`config.mk`:
```
export PLATFORM = asap7
export DESIGN_NAME = cn_minsum_sched
export DESIGN_NICKNAME = d
export VERILOG_FILES = /design/src/rtl/cn_minsum_sched.sv
export SDC_FILE = /design/constraint.sdc
export NUM_CORES = 1
export LEC_CHECK = 0
export ABC_AREA = 1
export BUFFER_PORTS_ARGS = -buffer_cell BUFx2_ASAP7_75t_R
export CAP_MARGIN = 40
export CELL_PAD_IN_SITES_DETAIL_PLACEMENT = 1
export CELL_PAD_IN_SITES_GLOBAL_PLACEMENT = 2
export CORE_UTILIZATION = 36
export CORNER = BC
export CTS_CLUSTER_SIZE = 30
export DETAILED_ROUTE_END_ITERATION = 10
export PLACE_DENSITY_LB_ADDON = 0.2
export SYNTH_ARGS = -nofsm -noshare
export SYNTH_HDL_FRONTEND = slang
export SYNTH_SLANG_ARGS = --single-unit
```
`constraint.sdc`:
```
# times in ps, capacitances in fF
create_clock -name clk -period 210 [get_ports clk]
set_input_delay 31.5 -clock clk [delete_from_list [all_inputs] [get_ports clk]]
set_output_delay 31.5 -clock clk [all_outputs]
set_load 1 [all_outputs]
```
`src/rtl/cn_minsum_sched.sv`:
```
// Serial min-sum check-node scheduler: tracks min, second-min, min index and sign parity per row.
// Optional offset min-sum on the row result is built when CN_OFFSET_EN is defined.
module cn_minsum_sched #(
  parameter int PREC    = 5,
  parameter int MAX_DEG = 8,
  parameter int IDX_W   = 3,
  parameter int OFFSET  = 1
) (
  input  logic             clk,
  input  logic             rst,
  input  logic             in_valid,
  output logic             in_ready,
  input  logic             in_sign,
  input  logic [PREC-1:0]  in_mag,
  input  logic             in_last,
  output logic             out_valid,
  input  logic             out_ready,
  output logic [PREC-1:0]  out_min,
  output logic [PREC-1:0]  out_sec_min,
  output logic [IDX_W-1:0] out_min_idx,
  output logic             out_sign,
  output logic [IDX_W:0]   out_deg
);

  typedef enum logic [1:0] {IDLE, ACCUM, HOLD} state_t;
  state_t state, state_nxt;

  logic [PREC-1:0]  run_min, run_sec;
  logic [IDX_W-1:0] run_idx;
  logic             run_sign;
  logic [IDX_W:0]   run_cnt;

  logic             accept, row_end;
  logic [PREC-1:0]  nxt_min, nxt_sec;
  logic [IDX_W-1:0] nxt_idx;

  assign accept  = in_valid && in_ready;
  assign row_end = in_last || (run_cnt == (IDX_W+1)'(MAX_DEG-1));

  always_ff @(posedge clk) begin
    if (rst) state <= IDLE;
    else     state <= state_nxt;
  end

  always_comb begin
    state_nxt = state;
    case (state)
      IDLE:    if (accept) state_nxt = row_end ? HOLD : ACCUM;
      ACCUM:   if (accept && row_end) state_nxt = HOLD;
      HOLD:    if (out_ready) state_nxt = IDLE;
      default: state_nxt = IDLE;
    endcase
  end

  always_comb begin
    in_ready  = (state != HOLD);
    out_valid = (state == HOLD);
  end

  // Ties go to the newest beat, so the min moves into sec_min on equality.
  always_comb begin
    nxt_min = run_min;
    nxt_sec = run_sec;
    nxt_idx = run_idx;
    if (in_mag <= run_min) begin
      nxt_sec = run_min;
      nxt_min = in_mag;
      nxt_idx = run_cnt[IDX_W-1:0];
    end else if (in_mag < run_sec) begin
      nxt_sec = in_mag;
    end
  end

`ifdef CN_OFFSET_EN
  function automatic logic [PREC-1:0] apply_ofs(input logic [PREC-1:0] v);
    return (v > PREC'(OFFSET)) ? v - PREC'(OFFSET) : '0;
  endfunction
`else
  function automatic logic [PREC-1:0] apply_ofs(input logic [PREC-1:0] v);
    return v;
  endfunction
`endif

  always_ff @(posedge clk) begin
    if (rst) begin
      run_min     <= '1;
      run_sec     <= '1;
      run_idx     <= '0;
      run_sign    <= 1'b0;
      run_cnt     <= '0;
      out_min     <= '1;
      out_sec_min <= '1;
      out_min_idx <= '0;
      out_sign    <= 1'b0;
      out_deg     <= '0;
    end else if (accept) begin
      run_min  <= nxt_min;
      run_sec  <= nxt_sec;
      run_idx  <= nxt_idx;
      run_sign <= run_sign ^ in_sign;
      run_cnt  <= run_cnt + 1'b1;
      if (row_end) begin
        out_min     <= apply_ofs(nxt_min);
        out_sec_min <= apply_ofs(nxt_sec);
        out_min_idx <= nxt_idx;
        out_sign    <= run_sign ^ in_sign;
        out_deg     <= run_cnt + 1'b1;
      end
    end else if (state == HOLD && out_ready) begin
      run_min  <= '1;
      run_sec  <= '1;
      run_idx  <= '0;
      run_sign <= 1'b0;
      run_cnt  <= '0;
    end
  end

endmodule

```
==> qor.log, run 1 <==
INFO  status         run_status=finished clean
INFO  route          detail_route.wirelength.m2=296um
INFO  global_routing largest_net_degree_at_the_start_of_global_routing=22
INFO  die            dieArea=133.7squm
INFO  flow_run       drv_cap=0
INFO  cells_and_area insertedDiodeCount=0
INFO  timing         clock.fmax=5167MHz
INFO  timing         timing.final.setup_violations=0
INFO  critical_path  crit_chain=INVx1 > AND2x2 > AO21x1 > AND2x2 > BUFx6f > AND3x1 > NOR2x1 > OAI21x1
INFO  power_and_ir_drop irDropWorstVdd=4.579mV
INFO  critical_path  timing.critical_path.mode_cell=AND2x2
INFO  synthesis      netlist_area_before_placement=32.94squm
INFO  synthesis      synth_cell_type_count=31
INFO  global_routing grt_first_pass_wirelength=1069um
INFO  power_and_ir_drop power_leakage=23.64nW
INFO  cts            clkLatencyLatePin=39ps
INFO  route          wl_m4=34um
INFO  worst_hold_path min_delay_worst_endpoint=state[1]$_SDFFE_PP0P_
INFO  synthesis      synth_nets=282
INFO  critical_path  cpPeakStageDelay=47ps
INFO  die            initial_core_util=0.3667
INFO  timing         slew_violations=0
INFO  die            row_count=35
INFO  route          drc=0
INFO  synthesis      syn_area_per_cell=0.1215squm
INFO  synthesis      synthTopCellsByArea=DFFHQNx1 34%, OAI21x1 8.1%, OA21x2 7.1%, NAND2x1 6.4%, INVx1 5.6%
INFO  route          drt-initial-drc-count=44
INFO  synthesis      synth_top_area_share=0.3364
INFO  route          route.m3.wl=304um
INFO  timing         hold_violations=0
INFO  timing         final.setup.tns=0ps
INFO  die            io_pins=31
INFO  placement      place_congestion=0.5307
INFO  timing         fin_worst_skew=3.650ps
INFO  placement      placedInstanceArea=37.46squm
INFO  placement      port_buffers=30
INFO  cts            clock_sink_count=38
INFO  die            core_region_area=89.81squm
INFO  cts            cts_inserted_buffers=5
INFO  cells_and_area multiInputGateArea=18.05squm
INFO  cells_and_area final_util=0.4258
INFO  route          via_count=2274
INFO  critical_path  path_class=flop to flop
INFO  critical_path  timing.critical_path.required=239ps
INFO  synthesis      async_flop_share=0
INFO  global_routing total_track_usage=0.06156
INFO  cells_and_area final_area=38.24squm
INFO  cts            cts_tree=built
INFO  route          wl_per_cell=1.684um
INFO  route          drt.antenna.violating_nets=0
INFO  synthesis      netlist.top_cell.by_area=DFFHQNx1
INFO  critical_path  worstReg2RegStart=run_cnt[2]$_SDFFE_PP0P_
INFO  critical_path  r2r_setup_slack=16ps
INFO  critical_path  worst-r2r-cell-count=8
INFO  route          detail_route.wirelength=650um
INFO  cells_and_area n_fill_cell=606
INFO  timing         fin_ws=16.46ps
INFO  placement      post-place-ws=15.07ps
INFO  cells_and_area area_delta_synth_final=16.11%
INFO  synthesis      netlist_top_cells_count=42 x INVx1, 38 x DFFHQNx1, 24 x NAND2x1, 23 x OA21x2, 23 x OAI21x1
INFO  synthesis      synth_seq_area_share=0.3364
INFO  timing         grt_setup_unrepaired=no
INFO  placement      dp_hpwl=506.8um
INFO  worst_hold_path worstHoldPathCells=3
INFO  cells_and_area nets=326
INFO  timing         finalCriticalPeriod=193.5ps
INFO  power_and_ir_drop power_per_cell_area=17640mW/mm^2
INFO  critical_path  path_buf_inv=2
INFO  worst_hold_path worst_hold_startpoint=rst
INFO  critical_path  worst-endpoint-arrival=223ps
INFO  critical_path  setup.worst_path.start_class=flop
INFO  global_routing via_count_of_the_first_global_routing_pass=2261
INFO  critical_path  critical_path_capture_point_type=flop
INFO  die            width_of_the_chip=11.57um
INFO  cts            cts_setup_buffers=0
INFO  synthesis      yosysMostFrequentCell=INVx1
INFO  critical_path  worst_path_fanout_max=11
INFO  critical_path  cell_class_contributing_the_biggest_share_of_worst_path_delay=simple AND/OR/NAND/NOR gates
INFO  cts            root_buffer=BUFx2
INFO  synthesis      synth_cells=271
INFO  route          vias_per_cell=5.891
INFO  route          first_pass_iters=2
INFO  cts            cts_hold_buffers=0
INFO  cts            cts-htree-levels=2
INFO  cts            cts_repair_resize_count=0
INFO  critical_path  crit-reg2reg-capture=out_min[4]$_SDFFE_PP1P_
INFO  synthesis      synth-main-ff-cell=DFFHQNx1
INFO  critical_path  cp_slowest_cell=DFFHQNx1
INFO  synthesis      postSynthRegisterBits=38
INFO  cells_and_area seq_area=11.08squm
INFO  timing         tightestPinTransition=50.79ps
INFO  timing         final_period_util=0.9216
INFO  timing         slew_headroom=0.8413
INFO  cts            clk_pin_slew_worst_paths=27ps
INFO  die            die_height=11.57um
INFO  cells_and_area layout-drive-gt1-share=0.3924
INFO  cts            cts-root-to-sink-buffers=2
INFO  synthesis      synth-warning-count=1
INFO  worst_hold_path min-delay-path-class=input pin to flop
INFO  global_routing gr-total-overflow=0
power breakdown:
group          total [W]  switching (W)  internal, W
Clock           0.000173      0.0000916    0.0000817
Sequential      0.000310      0.0000136     0.000296
Combinational   0.000192       0.000105    0.0000863
state kept, by name (all words and copies together), names as in the netlist:
register,flops
state,2
run_idx,3
out_deg,4
out_min,5
out_sign,1
run_cnt,4
out_min_idx,3
out_sec_min,5
run_sign,1
run_min,5
run_sec,5
how the worst max path moves through the flow:
stage,cells past startpoint,endpoint,start
3_5_place_dp,8,out_min_idx[2]$_SDFFE_PP0P_,run_min[3]$_SDFFE_PP1P_
3_3_place_gp,8,out_min_idx[2]$_SDFFE_PP0P_,run_min[3]$_SDFFE_PP1P_
6_report,8,out_min[4]$_SDFFE_PP1P_,run_cnt[2]$_SDFFE_PP0P_
4_1_cts,8,run_idx[0]$_SDFFE_PP0P_,run_min[3]$_SDFFE_PP1P_
2_1_floorplan,8,out_min[3]$_SDFFE_PP1P_,run_min[1]$_SDFFE_PP1P_
5_1_grt,8,run_idx[1]$_SDFFE_PP0P_,run_min[3]$_SDFFE_PP1P_
worst register-to-register path: stages, from the launching register on:
cell and delay [ps]:
DFFHQNx1 47, INVx1 16, AND2x2 19, AO21x1 17
AND2x2 26, BUFx6f 21, AND3x1 21, NOR2x1 9
OAI21x1 7
kinds of logic after synthesis:
family,synth area share
xor+xnor,0.01948
simple gates,0.2293
compound gates,0.2992
buf+inv,0.1155
flops,0.3364
through the flow:
| stage | total power [W] | cells | hold slack [ps] |
|---|---|---|---|
| 4_1_cts | 0.0006815 | 386 | 9.376 |
| 2_1_floorplan | 0.0004774 | 271 | 34.04 |
| 6_report | 0.0006745 | 386 | 10.21 |
| 5_1_grt | 0.0006972 | 386 | 8.662 |
| 3_3_place_gp | 0.0005138 | 378 | 37.18 |
| 3_5_place_dp | 0.0005140 | 378 | 36.15 |
cells in the final DEF, fill, tap and decap left out:
cell type and count:
INVx1 42, DFFHQNx1 38, BUFx2 36, NAND2x1 24, OA21x2 23, OAI21x1 23, BUFx3 22, AND2x2 20
AO21x1 16, NOR2x1 15, AOI21x1 14, OAI22x1 6, NOR2x2 5, AND3x1 4, XOR2x2 3, AO32x1 3
AO21x2 3, INVx2 2, NOR3x1 2, OR2x2 2, NAND2x2 2, NAND3x1 2, OR3x1 1, OR5x1 1
INVx3 1, XNOR2x2 1, AOI22x1 1, OA211x2 1, BUFx4f 1, BUFx12 1, BUFx6f 1
per-layer routing:
metal,share of wire,track usage
M2,0.46,0.1480
M3,0.47,0.1190
M4,0.052,0.01873
M5,0.020,0.01416
M6,0,0
M7,0,0
cell type report:
| type | instances | share of cell area |
|---|---|---|
| Clock buffer | 8 | 0.02059 |
| Tap cell | 70 | 0.05337 |
| Sequential cell | 38 | 0.2897 |
| Multi-Input combinational cell | 172 | 0.4720 |
| Inverter | 45 | 0.05299 |
| Timing Repair Buffer | 53 | 0.1113 |
(Power assumes the default switching activity.)
==> inputs of run 2 (changes only) <==
- PLACE_DENSITY: not set -> 0.81
- PLACE_DENSITY_LB_ADDON: 0.2 -> not set
- RECOVER_POWER: not set -> 25
==> run 2 against run 1 <==
Via count fell by 0.53%. First-iteration DRC count fell by 48%. Fmax fell by 2.2%. Global-route usage fell by 0.24 points. Sequential cell count did not move. Non-clock buffer count fell by 3. Sequential share of layout area fell by 0.12 points. Utilization rose by 0.18 points. Total power rose by 9.5%. Largest cell class unchanged.
==> qor.log, run 2 (synthesis results as in run 1) <==
INFO  cells_and_area layout-drive-gt1-share=0.3866
INFO  placement      dp_hpwl=488.1um
INFO  placement      dp.cells=375
INFO  timing         fin_worst_skew=3.695ps
INFO  global_routing total_track_usage=0.05912
INFO  route          drt-initial-drc-count=23
INFO  critical_path  crit_chain=NOR2x2 > NOR3x1 > NOR2x1 > AOI21x1 > BUFx6f > OR2x2 > AND2x2 > AO21x2
INFO  die            dieArea=133.7squm
INFO  timing         grt_setup_unrepaired=no
INFO  cells_and_area seq_area=11.08squm
INFO  cells_and_area area_delta_synth_final=16.60%
INFO  critical_path  path_class=flop to flop
INFO  global_routing via_count_of_the_first_global_routing_pass=2254
INFO  route          via_count=2262
INFO  power_and_ir_drop irDropWorstVdd=6.799mV
INFO  route          first_pass_iters=2
INFO  die            width_of_the_chip=11.57um
INFO  status         run_status=finished clean
INFO  cts            cts_setup_buffers=0
INFO  critical_path  path_buf_inv=1
INFO  timing         final_period_util=0.9423
INFO  die            initial_core_util=0.3667
INFO  power_and_ir_drop power.internal=0.0005203W
INFO  cells_and_area insertedDiodeCount=0
INFO  critical_path  cpPeakStageDelay=57ps
INFO  critical_path  cp_slowest_cell=DFFHQNx1
INFO  cts            cts-htree-levels=2
INFO  cts            cts_tree=built
INFO  power_and_ir_drop p_total=0.0007383W
INFO  global_routing gr-total-overflow=0
INFO  power_and_ir_drop power_per_cell_area=19230mW/mm^2
INFO  critical_path  critical_path_capture_point_type=flop
INFO  critical_path  timing.critical_path.required=244ps
INFO  placement      place_congestion=0.5148
INFO  power_and_ir_drop sw_frac_of_total=0.2952
INFO  die            io_pins=31
INFO  placement      placedInstanceArea=37.25squm
INFO  placement      port_buffers=30
INFO  cells_and_area final_area=38.40squm
INFO  critical_path  cell_class_contributing_the_biggest_share_of_worst_path_delay=simple AND/OR/NAND/NOR gates
INFO  timing         clock.fmax=5053MHz
INFO  route          vias_per_cell=5.906
INFO  flow_run       drv_cap=0
INFO  route          drt.antenna.violating_nets=0
INFO  cells_and_area layout_commonest_cell=INVx1
INFO  cells_and_area final_cell_count_no_fill=383
INFO  cts            root_buffer=BUFx2
INFO  cts            clkLatencyLatePin=41ps
INFO  timing         tightestPinTransition=66.45ps
INFO  cts            cts_hold_buffers=0
INFO  die            row_count=35
INFO  route          drc=0
INFO  timing         hold_violations=0
INFO  cells_and_area n_fill_cell=603
INFO  cts            clk_pin_slew_worst_paths=30ps
INFO  power_and_ir_drop clkPwrFrac=0.324
INFO  timing         finalCriticalPeriod=197.9ps
INFO  die            die_height=11.57um
INFO  cts            cts_inserted_buffers=5
INFO  cts            clock_sink_count=38
INFO  power_and_ir_drop power_frac_seq=0.419
INFO  timing         slew_headroom=0.7924
INFO  cells_and_area mostFrequentLayoutCells=42 x INVx1, 38 x DFFHQNx1, 35 x BUFx2
INFO  global_routing largest_net_degree_at_the_start_of_global_routing=18
INFO  worst_hold_path min-delay-path-class=input pin to flop
INFO  cts            cts_repair_resize_count=0
INFO  critical_path  worst-endpoint-arrival=232ps
INFO  cells_and_area multiInputGateArea=18.05squm
INFO  route          detail_route.wirelength=620um
INFO  global_routing grt_first_pass_wirelength=1040um
INFO  timing         final.setup.tns=0ps
INFO  power_and_ir_drop netSwitchingPower=0.0002180W
INFO  cells_and_area final_util=0.4276
INFO  timing         timing.final.setup_violations=0
INFO  timing         slew_violations=0
INFO  critical_path  setup.worst_path.start_class=flop
INFO  route          wl_per_cell=1.619um
INFO  critical_path  worst_path_fanout_max=13
INFO  die            core_region_area=89.81squm
INFO  power_and_ir_drop share_comb_of_total_power=0.257
INFO  cts            cts-root-to-sink-buffers=2
INFO  cells_and_area nets=323
INFO  power_and_ir_drop power_leakage=23.90nW
## run 2: cell types whose count changed in the layout (fill, tap and decap cells not counted), sizes merged
cell	before	now
BUF	61	58
## run 2: layer usage
metal	track usage	wire length (um)	part of all wire
M2	0.1377	280	0.45
M3	0.1146	288	0.46
M4	0.01516	29	0.047
M5	0.02124	21	0.034
M6	0	0	0
M7	0	0	0
## run 2: layout make-up
type | count | share of cell area
Multi-Input combinational cell | 172 | 0.4700
Timing Repair Buffer | 50 | 0.1055
Inverter | 45 | 0.05277
Clock buffer | 8 | 0.02999
Sequential cell | 38 | 0.2885
Tap cell | 70 | 0.05315
## run 2: worst paths after layout
kind | end | from | slack, ps | cells past startpoint
max | out_min[0]$_SDFFE_PP1P_ | run_min[3]$_SDFFE_PP1P_ | 12 | 8
min | run_idx[1]$_SDFFE_PP0P_ | rst | 18 | 3
max reg2reg | out_min[0]$_SDFFE_PP1P_ | run_min[3]$_SDFFE_PP1P_ | 12 | 8
min reg2reg | out_min[4]$_SDFFE_PP1P_ | out_min[4]$_SDFFE_PP1P_ | 36 | 1
## run 2: worst register-to-register path: cells and delay by family (launching register included)
family	cells	stage delay (ps)
flops	1	57
compound gates	2	33
buf+inv	1	23
simple gates	5	80
## run 2: power by group through the flow
stage / sequential, W / combinational (W) / clock (W)
6_report: 0.000310 / 0.000189 / 0.000239
5_1_grt: 0.000311 / 0.000200 / 0.000250
4_1_cts: 0.000310 / 0.000192 / 0.000241
3_5_place_dp: 0.000320 / 0.000191 / 0
3_3_place_gp: 0.000320 / 0.000190 / 0
2_1_floorplan: 0.000319 / 0.000158 / 0
## run 2: stage by stage
step	setup WS, ps	hold WS [ps]
2_1_floorplan	17.40	34.04
3_3_place_gp	16.56	35.05
3_5_place_dp	11.38	35.11
4_1_cts	12.91	17.96
5_1_grt	3.712	17.86
6_report	12.11	17.65
==> inputs of run 3 (changes only) <==
- CTS_BUF_LIST: not set -> BUFx8_ASAP7_75t_R BUFx16f_ASAP7_75t_R
==> run 3 against run 2 <==
Critical path depth is the same. Clock-buffer cell count fell by 1. Via count decreased by 0.27%. Global-route usage barely moved. Register-to-register slack improved by 2 ps. Die area did not move. Sequential power about the same. Sequential cell count unchanged. Setup slack gained 2.5 ps. Sequential share of layout area shrank 0.21 points. Clock skew shrank 2.0 ps. Highest routed layer unchanged.
==> qor.log, run 3 (synthesis results as in run 1) <==
INFO  power_and_ir_drop power.internal=0.0005568W
INFO  power_and_ir_drop share_comb_of_total_power=0.244
INFO  critical_path  setup.worst_path.end=out_min[0]$_SDFFE_PP1P_
INFO  cells_and_area nets=323
INFO  global_routing largest_net_degree_at_the_start_of_global_routing=18
INFO  cells_and_area final_area=38.68squm
INFO  global_routing global_route.usage.m2=0.1372
INFO  cts            cts_tree=built
INFO  timing         hold_violations=0
INFO  critical_path  cp_slowest_cell=DFFHQNx1
INFO  power_and_ir_drop sw_frac_of_total=0.2833
INFO  placement      port_buffers=30
INFO  route          detail_route.wirelength=620um
INFO  placement      place_congestion=0.5148
INFO  power_and_ir_drop netSwitchingPower=0.0002200W
INFO  timing         tightestPinTransition=66.12ps
INFO  route          first_pass_iters=2
INFO  cts            clk_pin_slew_worst_paths=12ps
INFO  power_and_ir_drop irDropWorstVdd=5.201mV
INFO  critical_path  worstSetupPathDepth=8
INFO  critical_path  path_class=flop to flop
INFO  placement      dp_hpwl=488.1um
INFO  timing         timing.final.setup_violations=0
INFO  power_and_ir_drop power_per_cell_area=20080mW/mm^2
INFO  power_and_ir_drop clkPwrFrac=0.355
INFO  cts            cts-htree-levels=2
INFO  power_and_ir_drop power_leakage=24.18nW
INFO  global_routing grt.busiest_layer=M2
INFO  route          drt-initial-drc-count=33
INFO  power_and_ir_drop power_frac_seq=0.402
INFO  critical_path  cell_class_contributing_the_biggest_share_of_worst_path_delay=simple AND/OR/NAND/NOR gates
INFO  global_routing total_track_usage=0.05954
INFO  critical_path  timing.critical_path.from=run_min[3]$_SDFFE_PP1P_
INFO  cts            cts_setup_buffers=0
INFO  cts            cts_repair_resize_count=0
INFO  timing         final_period_util=0.9306
INFO  die            initial_core_util=0.3667
INFO  cts            cts_inserted_buffers=5
INFO  route          drc=0
INFO  cts            cts_hold_buffers=0
INFO  route          wl_per_cell=1.619um
INFO  die            dieArea=133.7squm
INFO  critical_path  worst-r2r-cell-count=8
INFO  critical_path  r2r_setup_slack=15ps
INFO  critical_path  critical_path_capture_point_type=flop
INFO  timing         slew_headroom=0.7934
INFO  die            row_count=35
INFO  timing         slew_violations=0
INFO  cells_and_area insertedDiodeCount=0
INFO  critical_path  worst-endpoint-arrival=225ps
INFO  route          drt.antenna.violating_nets=0
INFO  timing         grt_setup_unrepaired=no
INFO  timing         clock.fmax=5117MHz
INFO  global_routing grt_m3_usage=0.1149
INFO  global_routing via_count_of_the_first_global_routing_pass=2279
INFO  cells_and_area layout-drive-gt1-share=0.3866
INFO  flow_run       drv_cap=0
INFO  cts            clock_sink_count=38
INFO  die            width_of_the_chip=11.57um
INFO  timing         final.setup.tns=0ps
INFO  global_routing grt_first_pass_wirelength=1045um
INFO  critical_path  timing.critical_path.required=239ps
INFO  cts            cts-root-to-sink-buffers=2
INFO  die            io_pins=31
INFO  die            die_height=11.57um
INFO  critical_path  crit-reg2reg-capture=out_min[0]$_SDFFE_PP1P_
INFO  critical_path  crit_chain=NOR2x2 > NOR3x1 > NOR2x1 > AOI21x1 > BUFx6f > OR2x2 > AND2x2 > AO21x2
INFO  cells_and_area layout_commonest_cell=INVx1
INFO  timing         fin_worst_skew=1.651ps
INFO  critical_path  worst_path_fanout_max=13
INFO  critical_path  setup.worst_path.start_class=flop
INFO  cells_and_area mostFrequentLayoutCells=42 x INVx1, 38 x DFFHQNx1, 30 x BUFx2
INFO  cells_and_area area_delta_synth_final=17.44%
INFO  timing         finalCriticalPeriod=195.4ps
INFO  die            core_region_area=89.81squm
INFO  critical_path  cpPeakStageDelay=54ps
INFO  route          vias_per_cell=5.890
INFO  route          via_count=2256
INFO  cts            clkLatencyLatePin=36ps
INFO  global_routing global_route.usage.m4=0.01516
INFO  critical_path  path_buf_inv=1
INFO  cts            root_buffer=BUFx8
INFO  power_and_ir_drop p_total=0.0007768W
INFO  global_routing gr-total-overflow=0
INFO  placement      placedInstanceArea=37.25squm
INFO  critical_path  worstReg2RegStart=run_min[3]$_SDFFE_PP1P_
INFO  status         run_status=finished clean
INFO  worst_hold_path min-delay-path-class=input pin to flop
run 3: changes by cell type in the layout (fill, tap and decap cells not counted):
cell     before  now
BUFx2        35   30
BUFx24        1    0
BUFx16f       0    1
BUFx12        1    0
BUFx4f        1    0
BUFx8         0    6
INVx2         2    3
run 3: worst min-delay path by stage:
| stage | from | endpoint | slack, ps | cells after the start |
|---|---|---|---|---|
| floorplan | out_min[4]$_SDFFE_PP1P_ | out_min[4]$_SDFFE_PP1P_ | 34 | 1 |
| global placement | out_min[4]$_SDFFE_PP1P_ | out_min[4]$_SDFFE_PP1P_ | 35 | 1 |
| detailed placement | out_min[4]$_SDFFE_PP1P_ | out_min[4]$_SDFFE_PP1P_ | 35 | 1 |
| CTS | rst | state[0]$_SDFFE_PP0P_ | 23 | 3 |
| global route | rst | state[0]$_SDFFE_PP0P_ | 24 | 3 |
| finish | rst | state[0]$_SDFFE_PP0P_ | 24 | 3 |
run 3: final cells by class:
| cell class | count | area, sq um |
|---|---|---|
| Clock buffer | 7 | 1.371 |
| Clock inverter | 1 | 0.05832 |
| Fill cell | 599 | 51.13 |
| Inverter | 45 | 2.027 |
| Multi-Input combinational cell | 172 | 18.05 |
| Sequential cell | 38 | 11.08 |
| Tap cell | 70 | 2.041 |
| Timing Repair Buffer | 50 | 4.053 |
run 3: worst min-delay path: stages:
cell and delay, ps:
BUFx2 11, BUFx3 20, AOI21x1 8
run 3: metal layers:
metal / share of wire / wire length (um)
M7: 0 / 0
M6: 0 / 0
M5: 0.037 / 23
M4: 0.047 / 29
M3: 0.46 / 288
M2: 0.45 / 278
run 3: stage by stage:
stage / utilization / setup slack (ps) / hold WS [ps] / std cells
after floorplan: - / 17.40 / 34.04 / 271
final: 0.4307 / 14.58 / 23.84 / 383
after global routing: 0.4307 / 6.884 / 24.04 / 383
after detailed placement: 0.4148 / 11.38 / 35.11 / 375
after global placement: 0.4148 / 16.56 / 35.05 / 375
after CTS: 0.4307 / 16.25 / 23.40 / 383
run 3: power by group through the flow:
stage / logic [W] / clock network [W] / registers, W
floorplan: 0.000158 / 0 / 0.000319
global placement: 0.000190 / 0 / 0.000320
detailed placement: 0.000191 / 0 / 0.000320
CTS: 0.000192 / 0.000279 / 0.000312
global route: 0.000200 / 0.000289 / 0.000313
finish: 0.000189 / 0.000275 / 0.000312
